--- config.mk ---
export PLATFORM = ihp-sg13g2
export DESIGN_NAME = program_loader
export DESIGN_NICKNAME = d
export VERILOG_FILES = /design/src/rtl/program_loader.sv
export SDC_FILE = /design/constraint.sdc
export NUM_CORES = 1
export LEC_CHECK = 0
export ABC_AREA = 1
export BUFFER_PORTS_ARGS = -buffer_cell sg13g2_buf_4
export CAP_MARGIN = 20
export CELL_PAD_IN_SITES_DETAIL_PLACEMENT = 1
export CELL_PAD_IN_SITES_GLOBAL_PLACEMENT = 2
export CORE_ASPECT_RATIO = 0.6
export CORE_MARGIN = 22
export CORE_UTILIZATION = 32
export DETAILED_ROUTE_END_ITERATION = 16
export PLACE_DENSITY = 0.75
export SYNTH_ARGS = -nofsm -noshare
export SYNTH_HDL_FRONTEND = slang
export SYNTH_SLANG_ARGS = --single-unit
--- constraint.sdc ---
create_clock -name clk -period 2.6 [get_ports clk]
set_input_delay 0.65 -clock clk [delete_from_list [all_inputs] [get_ports clk]]
set_output_delay 0.65 -clock clk [all_outputs]
set_load 0.05 [all_outputs]
--- src/rtl/program_loader.sv ---
// Boot loader: writes a length-prefixed word stream into instruction memory, then releases
// full_machine from reset, counts its run cycles and re-asserts reset on an exception.
module program_loader #(
  parameter int unsigned ADDR_W      = 10,
  parameter int unsigned HOLD_CYCLES = 2
) (
  input  logic              clk,
  input  logic              reset,
  input  logic              start,
  input  logic              in_valid,
  input  logic [31:0]       in_data,
  input  logic              in_last,
  output logic              in_ready,
  input  logic              except,
  output logic              wr_en,
  output logic [ADDR_W-1:0] wr_addr,
  output logic [31:0]       wr_data,
  output logic              machine_reset,
  output logic              running,
  output logic              halted,
  output logic              error,
  output logic [31:0]       run_cycles
);

  localparam int unsigned      Depth    = 2 ** ADDR_W;
  localparam int unsigned      HoldW    = (HOLD_CYCLES > 1) ? $clog2(HOLD_CYCLES) : 1;
  localparam logic [ADDR_W:0]  DepthN   = (ADDR_W + 1)'(Depth);
  localparam logic [ADDR_W:0]  OneN     = (ADDR_W + 1)'(1);
  localparam logic [HoldW-1:0] HoldLast = HoldW'(HOLD_CYCLES - 1);

  typedef enum logic [2:0] {
    StIdle, StHeader, StLoad, StRelease, StRun, StHalt, StError
  } state_e;

  state_e            state_q, state_d;
  logic [ADDR_W:0]   n_q, k_q;
  logic [HoldW-1:0]  hold_q;
  logic [31:0]       run_q;
  logic              wr_en_q;
  logic [ADDR_W-1:0] wr_addr_q;
  logic [31:0]       wr_data_q;

  logic [ADDR_W:0] hdr_n;
  logic            hdr_xfer, load_xfer, word_is_last, frame_ok, load_wr, hold_done, clr_run;

  // Header bits above ADDR_W are ignored; one extra bit lets N reach DEPTH.
  assign hdr_n        = in_data[ADDR_W:0];
  assign hdr_xfer     = (state_q == StHeader) && in_valid;
  assign load_xfer    = (state_q == StLoad) && in_valid;
  assign word_is_last = (k_q == n_q - OneN);
  assign frame_ok     = (in_last == word_is_last);
  assign load_wr      = load_xfer && frame_ok;
  assign hold_done    = (hold_q == HoldLast);
  assign clr_run      = start && (state_q inside {StRun, StHalt, StError});

  always_ff @(posedge clk or negedge reset) begin
    if (!reset) begin
      state_q <= StIdle;
    end else begin
      state_q <= state_d;
    end
  end

  always_comb begin
    state_d = state_q;
    unique case (state_q)
      StIdle: if (start) state_d = StHeader;
      StHeader: begin
        if (in_valid) begin
          if (hdr_n > DepthN)    state_d = StError;
          else if (hdr_n == '0)  state_d = in_last ? StRelease : StError;
          else if (in_last)      state_d = StError;
          else                   state_d = StLoad;
        end
      end
      StLoad: begin
        if (in_valid) begin
          if (!frame_ok)    state_d = StError;
          else if (in_last) state_d = StRelease;
        end
      end
      StRelease: if (hold_done) state_d = StRun;
      // start takes priority over a simultaneous exception.
      StRun: begin
        if (start)       state_d = StHeader;
        else if (except) state_d = StHalt;
      end
      StHalt, StError: if (start) state_d = StHeader;
      default: state_d = StIdle;
    endcase
  end

  always_comb begin
    in_ready      = 1'b0;
    machine_reset = 1'b1;
    running       = 1'b0;
    halted        = 1'b0;
    error         = 1'b0;
    unique case (state_q)
      StHeader, StLoad: in_ready = 1'b1;
      StRun: begin
        machine_reset = 1'b0;
        running       = 1'b1;
      end
      StHalt:  halted = 1'b1;
      StError: error  = 1'b1;
      default: ;
    endcase
  end

  always_ff @(posedge clk or negedge reset) begin
    if (!reset) begin
      n_q       <= '0;
      k_q       <= '0;
      hold_q    <= '0;
      run_q     <= '0;
      wr_en_q   <= 1'b0;
      wr_addr_q <= '0;
      wr_data_q <= '0;
    end else begin
      if (hdr_xfer) begin
        n_q <= hdr_n;
        k_q <= '0;
      end else if (load_wr) begin
        k_q <= k_q + OneN;
      end
      hold_q <= (state_q == StRelease) ? hold_q + HoldW'(1) : '0;
      if (clr_run) begin
        run_q <= '0;
      end else if ((state_q == StRun) && (run_q != '1)) begin
        run_q <= run_q + 32'd1;
      end
      wr_en_q <= load_wr;
      if (load_wr) begin
        wr_addr_q <= k_q[ADDR_W-1:0];
        wr_data_q <= in_data;
      end
    end
  end

  assign wr_en      = wr_en_q;
  assign wr_addr    = wr_addr_q;
  assign wr_data    = wr_data_q;
  assign run_cycles = run_q;

endmodule

# After elaboration in Yosys (flattened, before gate mapping)
# Cells that the tools add are included.
# op_classes
n_addsub	4
n_eq_ne	15
reduce_logical	13
muxes	23
order_cmp	1
# ops
op	n
$mux W32	2
$mux W3	12
$add A32 B1 Y32 const B	1
$ne A32 B32 Y1 const B	1
$mux W11	2
$pmux W3 S5	1
$add A11 B1 Y11 const B	1
$eq A11 B11 Y1	1
$gt A11 B11 Y1 const B	1
$logic_not A11 Y1	1
$sub A11 B1 Y11 const B	1
$eq A3 B3 Y1 const B	3
$eq A3 B2 Y1 const B	2
$mux W1	6
$ne A2 B2 Y1 const B	3
$ne A3 B3 Y1 const B	2
$reduce_and A6 Y1	1
$logic_and A1 B1 Y1	5
$reduce_bool A2 Y1	2
$eq A3 B1 Y1 const B	1
$logic_not A3 Y1	1
$reduce_bool A3 Y1	1
$reduce_or A3 Y1	1
$ne A2 B1 Y1 const B	1
3 further kinds	3
# word_totals
ff_bits	101
inputBits	38

# Depth between registers and ports, before layout
# Gate-level depths: netlist of run 1.
# logic_depth
ltp_word	6
mapped_depth	27
mapped_depth_nobuf	26

# Worst setup path before layout of run 1
# No wires, ideal clock.
# synth_timing
path_kind	register to register
start	register run_q[0] (netlist: run_cycles[0])
end	register run_q[6] (netlist: run_cycles[6])
path_slack_ps	-233
t_arrival_ps	2713
required_ps	2480
n_path_buf	2
synth_period_minus_slack_ps	2833
setup_ps	120
path_stages_with_launch	20
cell_sequence	dfrbpq_1 -> nand2_2 -> nor3_2 -> nand4_1 -> nor3_2 -> nand4_1 -> nor3_2 -> nand4_1 -> nor3_2 -> nand4_1 -> nor3_2 -> nand4_1 -> nor3_2 -> nand4_1 -> buf_4 -> nand2_2 -> nand2_2 -> buf_4 -> nand2_1 -> nand2_1
# synth_via
elab_chain_len	3
word_cells_on_any_way	6
classes_between	add/sub (1); eq/ne (1); mux (2); reduce/logical (2)
# synth_lines
element	line_no	rtl
from (decl)	38	logic [31:0] run_q;
from (signal assigned)	131	run_q <= run_q + 32'd1;
$add A32 B1 Y32 or $ne A32 B32 Y1 (tied branches)	131, 130	
$mux W32 or $logic_and A1 B1 Y1 (tied branches)	130	end else if ((state_q == StRun) && (run_q != '1)) begin
$mux W32 or $reduce_bool A2 Y1 (tied branches)	n/a	
# Parallel ways exist; a longest one is shown, timed or not. The select of a mux whose other input is x is not followed.
# A chain may end at the register's enable or synchronous reset.

# Worst setup path in the final report of run 1
# layout_timing
start	register run_q[1] (netlist: run_cycles[1])
end	register run_q[8] (netlist: run_cycles[8])
# The elaborated chain is that of the path after synthesis.

==> results of run 1 <==
routing by layer:
| metal | global-route usage | part of all wire | vias up |
|---|---|---|---|
| Metal1 | - | - | 2412 |
| Metal2 | 0.157 | 0.51 | 2096 |
| Metal3 | 0.114 | 0.47 | 57 |
| Metal4 | 0 | 0.019 | 0 |
| Metal5 | 0 | 0 | - |
registers in the layout, indices dropped and copies added (netlist names):
signal	count
hold_done	1
k_q	11
n_q	11
run_cycles	32
state_q	3
wr_addr	10
wr_data	32
wr_en	1
final cells by class:
class	instances	share of cell area
Inverter	56	0.0242
Clock buffer	21	0.0596
Timing Repair Buffer	279	0.242
Clock inverter	11	0.00458
Sequential cell	101	0.379
Multi-Input combinational cell	357	0.290
what timing repair did:
item,CTS,global route
pin swaps,2,15
resized for setup,24,55
setup buffers,42,48
setup endpoints to repair,61,86
critical path: cells and delay by family, from the launching register on:
family,cells,cell delay [ns]
and+or+nand+nor,8,0.67
buffers and inverters,27,1.95
DFF,1,0.19
Yosys cell counts:
cell,number,area share
nor2b_1,2,0.0020
inv_1,56,0.034
nand2_2,3,0.0036
o21ai_1,5,0.0050
xnor2_1,21,0.034
nor4_1,5,0.0060
nand3_1,36,0.036
nor3_1,44,0.044
buf_4,3,0.0048
mux2_1,42,0.084
nand2_1,81,0.065
buf_2,3,0.0030
nand4_1,17,0.020
a21oi_1,15,0.015
buf_1,16,0.013
and2_1,1,0.0010
nand2b_1,5,0.0050
a22oi_1,1,0.0012
nor2_1,66,0.053
dfrbpq_1,101,0.55
xor2_1,5,0.0080
nand3b_1,1,0.0014
a21o_1,1,0.0014
nor3_2,6,0.011
cell families (layout without fill, tap and decap cells):
| logic type | Yosys count | in the layout | share of synthesized area |
|---|---|---|---|
| AOI/OAI and AO/OA | 22 | 22 | 0.0227 |
| xor gates and xnor gates | 26 | 26 | 0.0418 |
| buffers and inverters | 78 | 367 | 0.0544 |
| DFF | 101 | 101 | 0.548 |
| muxes | 42 | 42 | 0.0844 |
| and+or+nand+nor | 267 | 267 | 0.249 |
stage by stage:
stage                     std cells  power, mW   util
final                           825       7.59  0.470
after global routing            825       7.95  0.470
after CTS                       784       7.47  0.448
after detailed placement        710       5.91  0.403
after global placement          710       5.87  0.403
after floorplan                 536       4.81      -
worst paths after layout:
| path | cells past startpoint | endpoint | startpoint | slack [ns] |
|---|---|---|---|---|
| max in group asynchronous | 4 | wr_addr[6] | reset | 1.39 |
| min in group asynchronous | 1 | wr_data[9] | reset | 0.57 |
| hold / removal | 1 | hold_done | hold_done | 0.26 |
| setup reg to reg | 35 | run_cycles[8] | run_cycles[1] | -0.33 |
| setup / recovery | 35 | run_cycles[8] | run_cycles[1] | -0.33 |
| hold reg to reg | 1 | hold_done | hold_done | 0.26 |
report_power, final:
group	total (mW)	internal, mW	switching (mW)
Clock	1.45	0.951	0.494
Combinational	2.88	1.20	1.67
Sequential	3.27	2.95	0.313
==> metrics.cfg, run 1 <==
[outcome]
status=complete, but fails checks
violations=fanout limit, setup timing

[routing]
dr_wl_metal3_um=10900
route.detailed.drc=0
drt-initial-drc-count=208
wl_per_cell_um=28.2
antenna_left=0
viasPerCell=5.53
firstDrtPassIters=4
wirelength_um=23300
vias=4565
wl_metal2_um=12000
wl_metal4_um=442

[critical_path]
cp-start-kind=flip-flop
cp_common_cell=buf_1
crit_type=reg -> reg
critPathRequiredTime_ns=2.78
end_kind=flip-flop
cp_max_fo=2
crit_arrival_ns=3.11
critPathSlowestCell=dfrbpq_2
slowest_delay_ns=0.19

[floorplanning]
taps=0
core_area_sq_um=27800
io-pin-count=118
rows=34
initial_utilization=0.325
die_w_um=261
fp.dieH_um=174
die_area_sq_um=45400

[sta]
final.setup.tns_ns=-2.69
setup_viol=29
tightest_slew_ns=0.396
worst_clock_skew_ns=0.00615
finalHoldViolations=0
grt_setup_unrepaired=true
worst_slack_ns=-0.330
timing.fmax_ghz=0.341
holdWs_ns=0.257
relSlewSlack=0.842
slew_viol_final=0
drv_fanout=1
period_minus_slack_ns=2.93
timing.final.crit_share=1.13

[grt]
antenna_found_initial=0
grt_max_degree=17
grt-ovfl-total=0
grt_pass1_vias=4928
grt_pass1_wl_um=35300
grt.total_usage=0.0666

[synthesis]
netlist_instances=536
syn_area_sq_um=9030
synth_cell_type_count=24
ys_seq_elements=101
ys.warnings.count=1
synth_nets=574
syn_avg_cell_area_sq_um=16.9
yosysSeqAreaShare=0.548

[flow_run]
drv_cap=0

[cts]
htreeDepth=4
cts_inserted_buffers=17
clk_latency_ns=0.30
path_clk_slew_ns=0.03
cts.hold.buffers_added=0
clkSinkCount=101
cts_tree=done
cts_root_buf=buf_8
clock_path_buffers=2

[power]
p_leak_nw=939
power_density_nw_per_um2=581
vdd_drop_max_v=0.00610

[placement]
placed_area_sq_um=11200
hpwl_um=17200
gp_congestion=0.540
portBuffers=117
dp_slack_ns=-0.111

[finish]
fillers=1903
multiInputGateArea_sq_um=3790
area_growth_pct=44.7
drive_above_1_share=0.282
nets=850
stdcell_area_sq_um=13100
layout_common_cells=buf_1 (136), buf_4 (118), dfrbpq_1 (95)
final_common_cell=buf_1
final-seq-area_sq_um=4960
antenna_cells=0

[worst_hold_path]
hold_path.class=reg -> reg

Power figures use the tool's default switching activity.
==> inputs of run 2 (changes only) <==
- CORE_ASPECT_RATIO: 0.6 -> unset
==> run 2 against run 1 <==
Effect of this change:
- the run ends with fanout limit unresolved
- die area fell by 1.1%
- final area decreased by 5.4%
- utilization down 2.6 points
- non-clock buffer count is 60 lower
- first-iteration DRC count decreased by 32%
- highest routed layer unchanged
==> metrics.cfg, run 2 (synthesized netlist as in run 1, its figures left out) <==
[floorplanning]
die_area_sq_um=44900  ; -1.1%
io-pin-count=118  ; unchanged
core_area_sq_um=27900  ; +0.14%
rows=44  ; +29%
initial_utilization=0.324  ; -0.000465
die_w_um=212  ; -19%
fp.dieH_um=212  ; +22%
taps=0  ; unchanged

[critical_path]
end_kind=flip-flop
crit_type=reg -> reg
slowest_delay_ns=0.19  ; about the same
critPathSlowestCell=dfrbpq_2
crit_arrival_ns=2.75  ; -0.36 ns
crit_chain=nand2_2, nor3_2, nand4_1, nor3_2, nand4_1, nor3_2, nand4_1, nor3_2, nand4_1, nor3_2, nand4_1, nor3_2, nand4_1, nand2_2, buf_8, buf_2, nand3_1, nand2_1
critPathRequiredTime_ns=2.78  ; about the same
cp-start-kind=flip-flop
cp_max_fo=7  ; +5

[finish]
layout.cells.non_filler=765  ; -7.3%
multiInputGateArea_sq_um=3680  ; -2.9%
antenna_cells=0  ; unchanged
fillers=1921  ; +0.95%
final_common_cell=buf_4
layout_common_cells=buf_4 (121), dfrbpq_1 (97), buf_1 (87)
final-seq-area_sq_um=4960  ; about the same
area_growth_pct=36.8
nets=790  ; -7.1%
fin_util=0.444  ; -0.0261
drive_above_1_share=0.246  ; -0.0367
stdcell_area_sq_um=12400  ; -5.4%

[outcome]
status=complete, but fails checks
violations=fanout limit

[sta]
worst_slack_ns=0.0339  ; +0.363 ns
timing.fmax_ghz=0.390  ; +14%
slew_viol_final=0  ; unchanged
finalHoldViolations=0  ; unchanged
tightest_slew_ns=0.275  ; -0.121 ns
holdWs_ns=0.256  ; -0.00148 ns
setup_viol=0  ; -100%
period_minus_slack_ns=2.57  ; -0.363 ns
relSlewSlack=0.890  ; +0.0483
worst_clock_skew_ns=0.0142  ; +0.00804 ns
timing.final.crit_share=0.987  ; -0.140
grt_setup_unrepaired=true
drv_fanout=1  ; unchanged

[routing]
wl_per_cell_um=27.1  ; -3.9%
drt-initial-drc-count=142  ; -32%
vias=4249  ; -6.9%
firstDrtPassIters=4  ; unchanged
antenna_left=0  ; unchanged
viasPerCell=5.55  ; +0.38%
route.detailed.drc=0  ; unchanged
wirelength_um=20800  ; -11%

[grt]
grt_max_degree=17  ; unchanged
antenna_found_initial=0  ; unchanged
grt_pass1_vias=4639  ; -5.9%
grt_pass1_wl_um=31800  ; -10%
grt_util_metal2=0.152  ; -0.00505
grt.total_usage=0.0624  ; -0.00426
grt-ovfl-total=0  ; unchanged
grt_util_metal4=0  ; unchanged
grt_use_metal3=0.102  ; -0.0113
busiest_layer=Metal2

[cts]
path_clk_slew_ns=0.03  ; about the same
htreeDepth=4  ; unchanged
cts_inserted_buffers=17  ; unchanged
clkSinkCount=101  ; unchanged
clk_latency_ns=0.31  ; about the same
cts_tree=done
cts_root_buf=buf_8
cts.hold.buffers_added=0  ; unchanged
clock_path_buffers=2  ; unchanged

[power]
power_density_nw_per_um2=597  ; +2.9%
p_leak_nw=984  ; +4.8%
vdd_drop_max_v=0.00877  ; +44%

[placement]
dp.cells=702  ; -1.1%
dp_slack_ns=-0.163  ; -0.0515 ns
placed_area_sq_um=11100  ; -0.89%
gp_congestion=0.556  ; +3.0%
portBuffers=117  ; unchanged
hpwl_um=16200  ; -5.9%

[flow_run]
drv_cap=0  ; unchanged

[worst_hold_path]
hold_path.class=reg -> reg

==> run 2: cell count changes in the layout (fill, tap and decap cells not counted), sizes merged <==
cell,before,now
buf,300,240
==> run 2: final timing paths <==
path	from	to	slack [ns]	cells after the start
setup reg to reg	run_cycles[0]	run_cycles[9]	0.03	18
setup / recovery	run_cycles[0]	run_cycles[9]	0.03	18
hold / removal	hold_done	hold_done	0.26	1
min in group asynchronous	reset	wr_data[17]	0.54	1
max in group asynchronous	reset	run_cycles[13]	1.41	4
hold reg to reg	hold_done	hold_done	0.26	1
==> run 2: layer usage <==
metal	vias up	share of wire	wire length, um
Metal5	-	0	0
Metal3	18	0.45	9310
Metal2	1932	0.55	11400
Metal1	2299	-	-
Metal4	0	0.0030	63
==> run 2: power breakdown <==
group	internal (mW)	total (mW)	switching (mW)
Combinational	1.09	2.68	1.60
Clock	0.952	1.45	0.496
Sequential	2.95	3.25	0.297
Total	4.99	7.38	2.39
==> run 2: final cells by class <==
cell class              instances  area share
multi-input cells             357       0.298
clock inverters                11     0.00484
clock buffers                  21      0.0630
flip-flops and latches        101       0.401
inverters                      56      0.0252
repair buffers                219       0.208
==> run 2: per-stage QoR <==
step	total power, mW	TNS (ns)
2_1_floorplan	4.81	-3.65
3_3_place_gp	5.82	-0.538
3_5_place_dp	5.87	-2.73
4_1_cts	7.34	0
5_1_grt	7.73	-7.00
6_report	7.38	0
==> run 2: repair_timing <==
| action | in CTS | in global routing |
|---|---|---|
| pin swaps | 2 | 25 |
| setup buffers | 13 | 22 |
| endpoints found under the hold margin | 0 | 0 |
| gates cloned | 0 | 0 |
| gates resized for setup | 4 | 36 |
| setup endpoints to repair | 34 | 79 |
==> run 2: worst max-delay path, delay by kind of cell (launching register included) <==
| family | cells | cell delay (ns) |
|---|---|---|
| AND/OR/NAND/NOR | 16 | 2.05 |
| flip-flops | 1 | 0.19 |
| buffers and inverters | 2 | 0.19 |
==> inputs of run 3 (changes only) <==
- ABC_AREA: 1 -> unset
- CORE_UTILIZATION: 32 -> 34
- PLACE_DENSITY: 0.75 -> 0.76
==> run 3 against run 2 <==
Effect of this change:
- the flow still finishes with violations (fanout limit)
- maximum frequency rose by 6.1%
- clock skew fell by 0.011 ns
- highest routed layer unchanged
- largest power group unchanged
- sequential power fell by 12%
- utilization rose by 0.075 points
- largest cell class unchanged
- die area fell by 5.1%
- final area fell by 7.4%
- critical path depth fell by 8
- global-route usage fell by 0.42 points
- hold slack improved by 0.0028 ns
- routed wire length fell by 11%
- total power fell by 21%
- non-clock buffer count fell by 65
==> metrics.cfg, run 3 <==
[synthesis]
syn_avg_cell_area_sq_um=19.5  ; +16%
ys_top_cells_by_area=dfrbpq_1 (55%), mux2_1 (12%), nor2_1 (4.2%)
netlist_instances=460  ; -14%
synth_largest_area_cell=dfrbpq_1
synth_top_flop_cell=dfrbpq_1
synth_nets=498  ; -13%
synth_cell_type_count=31  ; +29%
ys_seq_elements=101  ; unchanged
synthTopCellsByCount=dfrbpq_1 (101), mux2_1 (59), nor2_1 (52)
syn_area_sq_um=8980  ; -0.60%
synth_top_cell_area_share=0.551  ; +0.00333
yosysSeqAreaShare=0.551  ; +0.00333
synth.most_common_cell=dfrbpq_1
ys.warnings.count=1  ; unchanged

[grt]
grt_pass1_wl_um=27900  ; -12%
grt_pass1_vias=3906  ; -16%
antenna_found_initial=0  ; unchanged
grt-ovfl-total=0  ; unchanged
grt_max_degree=17  ; unchanged
grt.total_usage=0.0582  ; -0.00420

[sta]
drv_fanout=1  ; unchanged
timing.final.crit_share=0.930  ; -0.0570
slew_viol_final=0  ; unchanged
final.setup.tns_ns=0  ; unchanged
finalHoldViolations=0  ; unchanged
setup_viol=0  ; unchanged
worst_clock_skew_ns=0.00337  ; -0.0108 ns
relSlewSlack=0.822  ; -0.0688
timing.fmax_ghz=0.414  ; +6.1%
period_minus_slack_ns=2.42  ; -0.148 ns
grt_setup_unrepaired=false
tightest_slew_ns=0.447  ; +0.172 ns

[routing]
viasPerCell=5.89  ; +6.0%
antenna_left=0  ; unchanged
wl_per_cell_um=30.1  ; +11%
wirelength_um=18400  ; -11%
drt-initial-drc-count=133  ; -6.3%
firstDrtPassIters=4  ; unchanged
vias=3602  ; -15%
route.detailed.drc=0  ; unchanged

[cts]
cts_tree=done
cts_setup_buffers=0  ; -13
clkSinkCount=101  ; unchanged
cts.hold.buffers_added=0  ; unchanged
path_clk_slew_ns=0.03  ; about the same
cts_inserted_buffers=17  ; unchanged
cts_root_buf=buf_8
clk_latency_ns=0.30  ; about the same
cts_resized=0  ; -4
clock_path_buffers=2  ; unchanged
htreeDepth=4  ; unchanged

[floorplanning]
die_area_sq_um=42600  ; -5.1%
fp.dieH_um=206  ; -2.6%
rows=42  ; -4.5%
io-pin-count=118  ; unchanged
initial_utilization=0.349  ; +0.0244
taps=0  ; unchanged
core_area_sq_um=25800  ; -7.6%
die_w_um=206  ; -2.6%

[critical_path]
rrSetupSlack_ns=0.18  ; +0.15 ns
cp-start-kind=flip-flop
reg2reg_depth=10  ; -8
rr_endpoint=wr_data[8]
crit_type=reg -> reg
crit_arrival_ns=2.60  ; -0.15 ns
r2r_start=n_q[1]
cp_max_fo=8  ; +1
critPathRequiredTime_ns=2.78  ; about the same
end_kind=flip-flop

[finish]
multiInputGateArea_sq_um=3610  ; -2.0%
drive_above_1_share=0.234  ; -0.0121
nets=641  ; -19%
final-seq-area_sq_um=4950  ; -0.15%
antenna_cells=0  ; unchanged
stdcell_area_sq_um=11400  ; -7.4%
fillers=1681  ; -12%
layout_common_cells=buf_4 (118), dfrbpq_1 (101), mux2_1 (59)
area_growth_pct=27.5
layout.cells.non_filler=612  ; -20%
final_common_cell=buf_4

[worst_hold_path]
hold_path.class=reg -> reg
hold_start=hold_done
hold_end=hold_done
hold_depth=1  ; unchanged

[flow_run]
drv_cap=0  ; unchanged

[placement]
portBuffers=117  ; unchanged
placed_area_sq_um=10600  ; -4.2%
hpwl_um=14800  ; -8.4%
gp_congestion=0.531  ; -4.5%
dp.cells=584  ; -17%

[power]
p_leak_nw=929  ; -5.6%
totalPowerFinal_mw=5.85  ; -21%
power_density_nw_per_um2=511  ; -14%
vdd_drop_max_v=0.00668  ; -24%

[outcome]
violations=fanout limit
status=complete, but fails checks

## run 3: metal layers
layer | vias to the layer above | wire (um) | GRT usage | share of wire
Metal1 | 1941 | - | - | -
Metal2 | 1648 | 10600 | 0.150 | 0.57
Metal3 | 13 | 7840 | 0.0899 | 0.42
Metal4 | 0 | 49 | 0 | 0.0027
Metal5 | - | 0 | 0 | 0
## run 3: worst max path at each step
stage | startpoint | to | slack (ns) | depth (start not counted)
2_1_floorplan | state_q[2] | run_cycles[4] | 0.42 | 9
3_3_place_gp | n_q[1] | wr_data[10] | 0.27 | 10
3_5_place_dp | n_q[1] | wr_data[8] | 0.17 | 10
4_1_cts | n_q[0] | wr_data[8] | 0.15 | 10
5_1_grt | n_q[0] | wr_data[8] | 0.02 | 10
6_report | n_q[1] | wr_data[8] | 0.18 | 10
## run 3: area by class of cell
type / instances / share of cell area
clock inverters: 11 / 0.00523
inverters: 18 / 0.00856
multi-input cells: 311 / 0.315
clock buffers: 17 / 0.0655
repair buffers: 154 / 0.173
flip-flops and latches: 101 / 0.432
## run 3: cell families after synthesis
logic type,after synthesis,share of synthesized area
AO/OA/AOI/OAI,35,0.0390
buffers and inverters,48,0.0473
flip-flops,101,0.551
AND/OR/NAND/NOR,176,0.177
XOR/XNOR,41,0.0663
multiplexers,59,0.119
## run 3: stage by stage
step / setup WS [ns] / util / hold WS [ns]
after global placement: 0.273 / 0.413 / 0.250
after floorplan: 0.424 / - / 0.237
after CTS: 0.153 / 0.444 / 0.261
final: 0.182 / 0.444 / 0.258
after detailed placement: 0.174 / 0.413 / 0.250
after global routing: 0.0191 / 0.444 / 0.272
## run 3: worst max-delay path, cell delays in order, from the launching register on
cell and delay [ns]:
dfrbpq_1 0.24, nor4_2 0.32, nand3_1 0.19, mux2_1 0.17, a221oi_1 0.07, or4_1 0.28, xnor2_1 0.16, nand2b_1 0.36
buf_4 0.19, buf_1 0.15, mux2_1 0.16
## run 3: report_power, final
group / total, mW / switching, mW / internal [mW]
registers: 2.85 / 0.204 / 2.65
clock network: 1.40 / 0.468 / 0.934
logic: 1.59 / 0.907 / 0.686
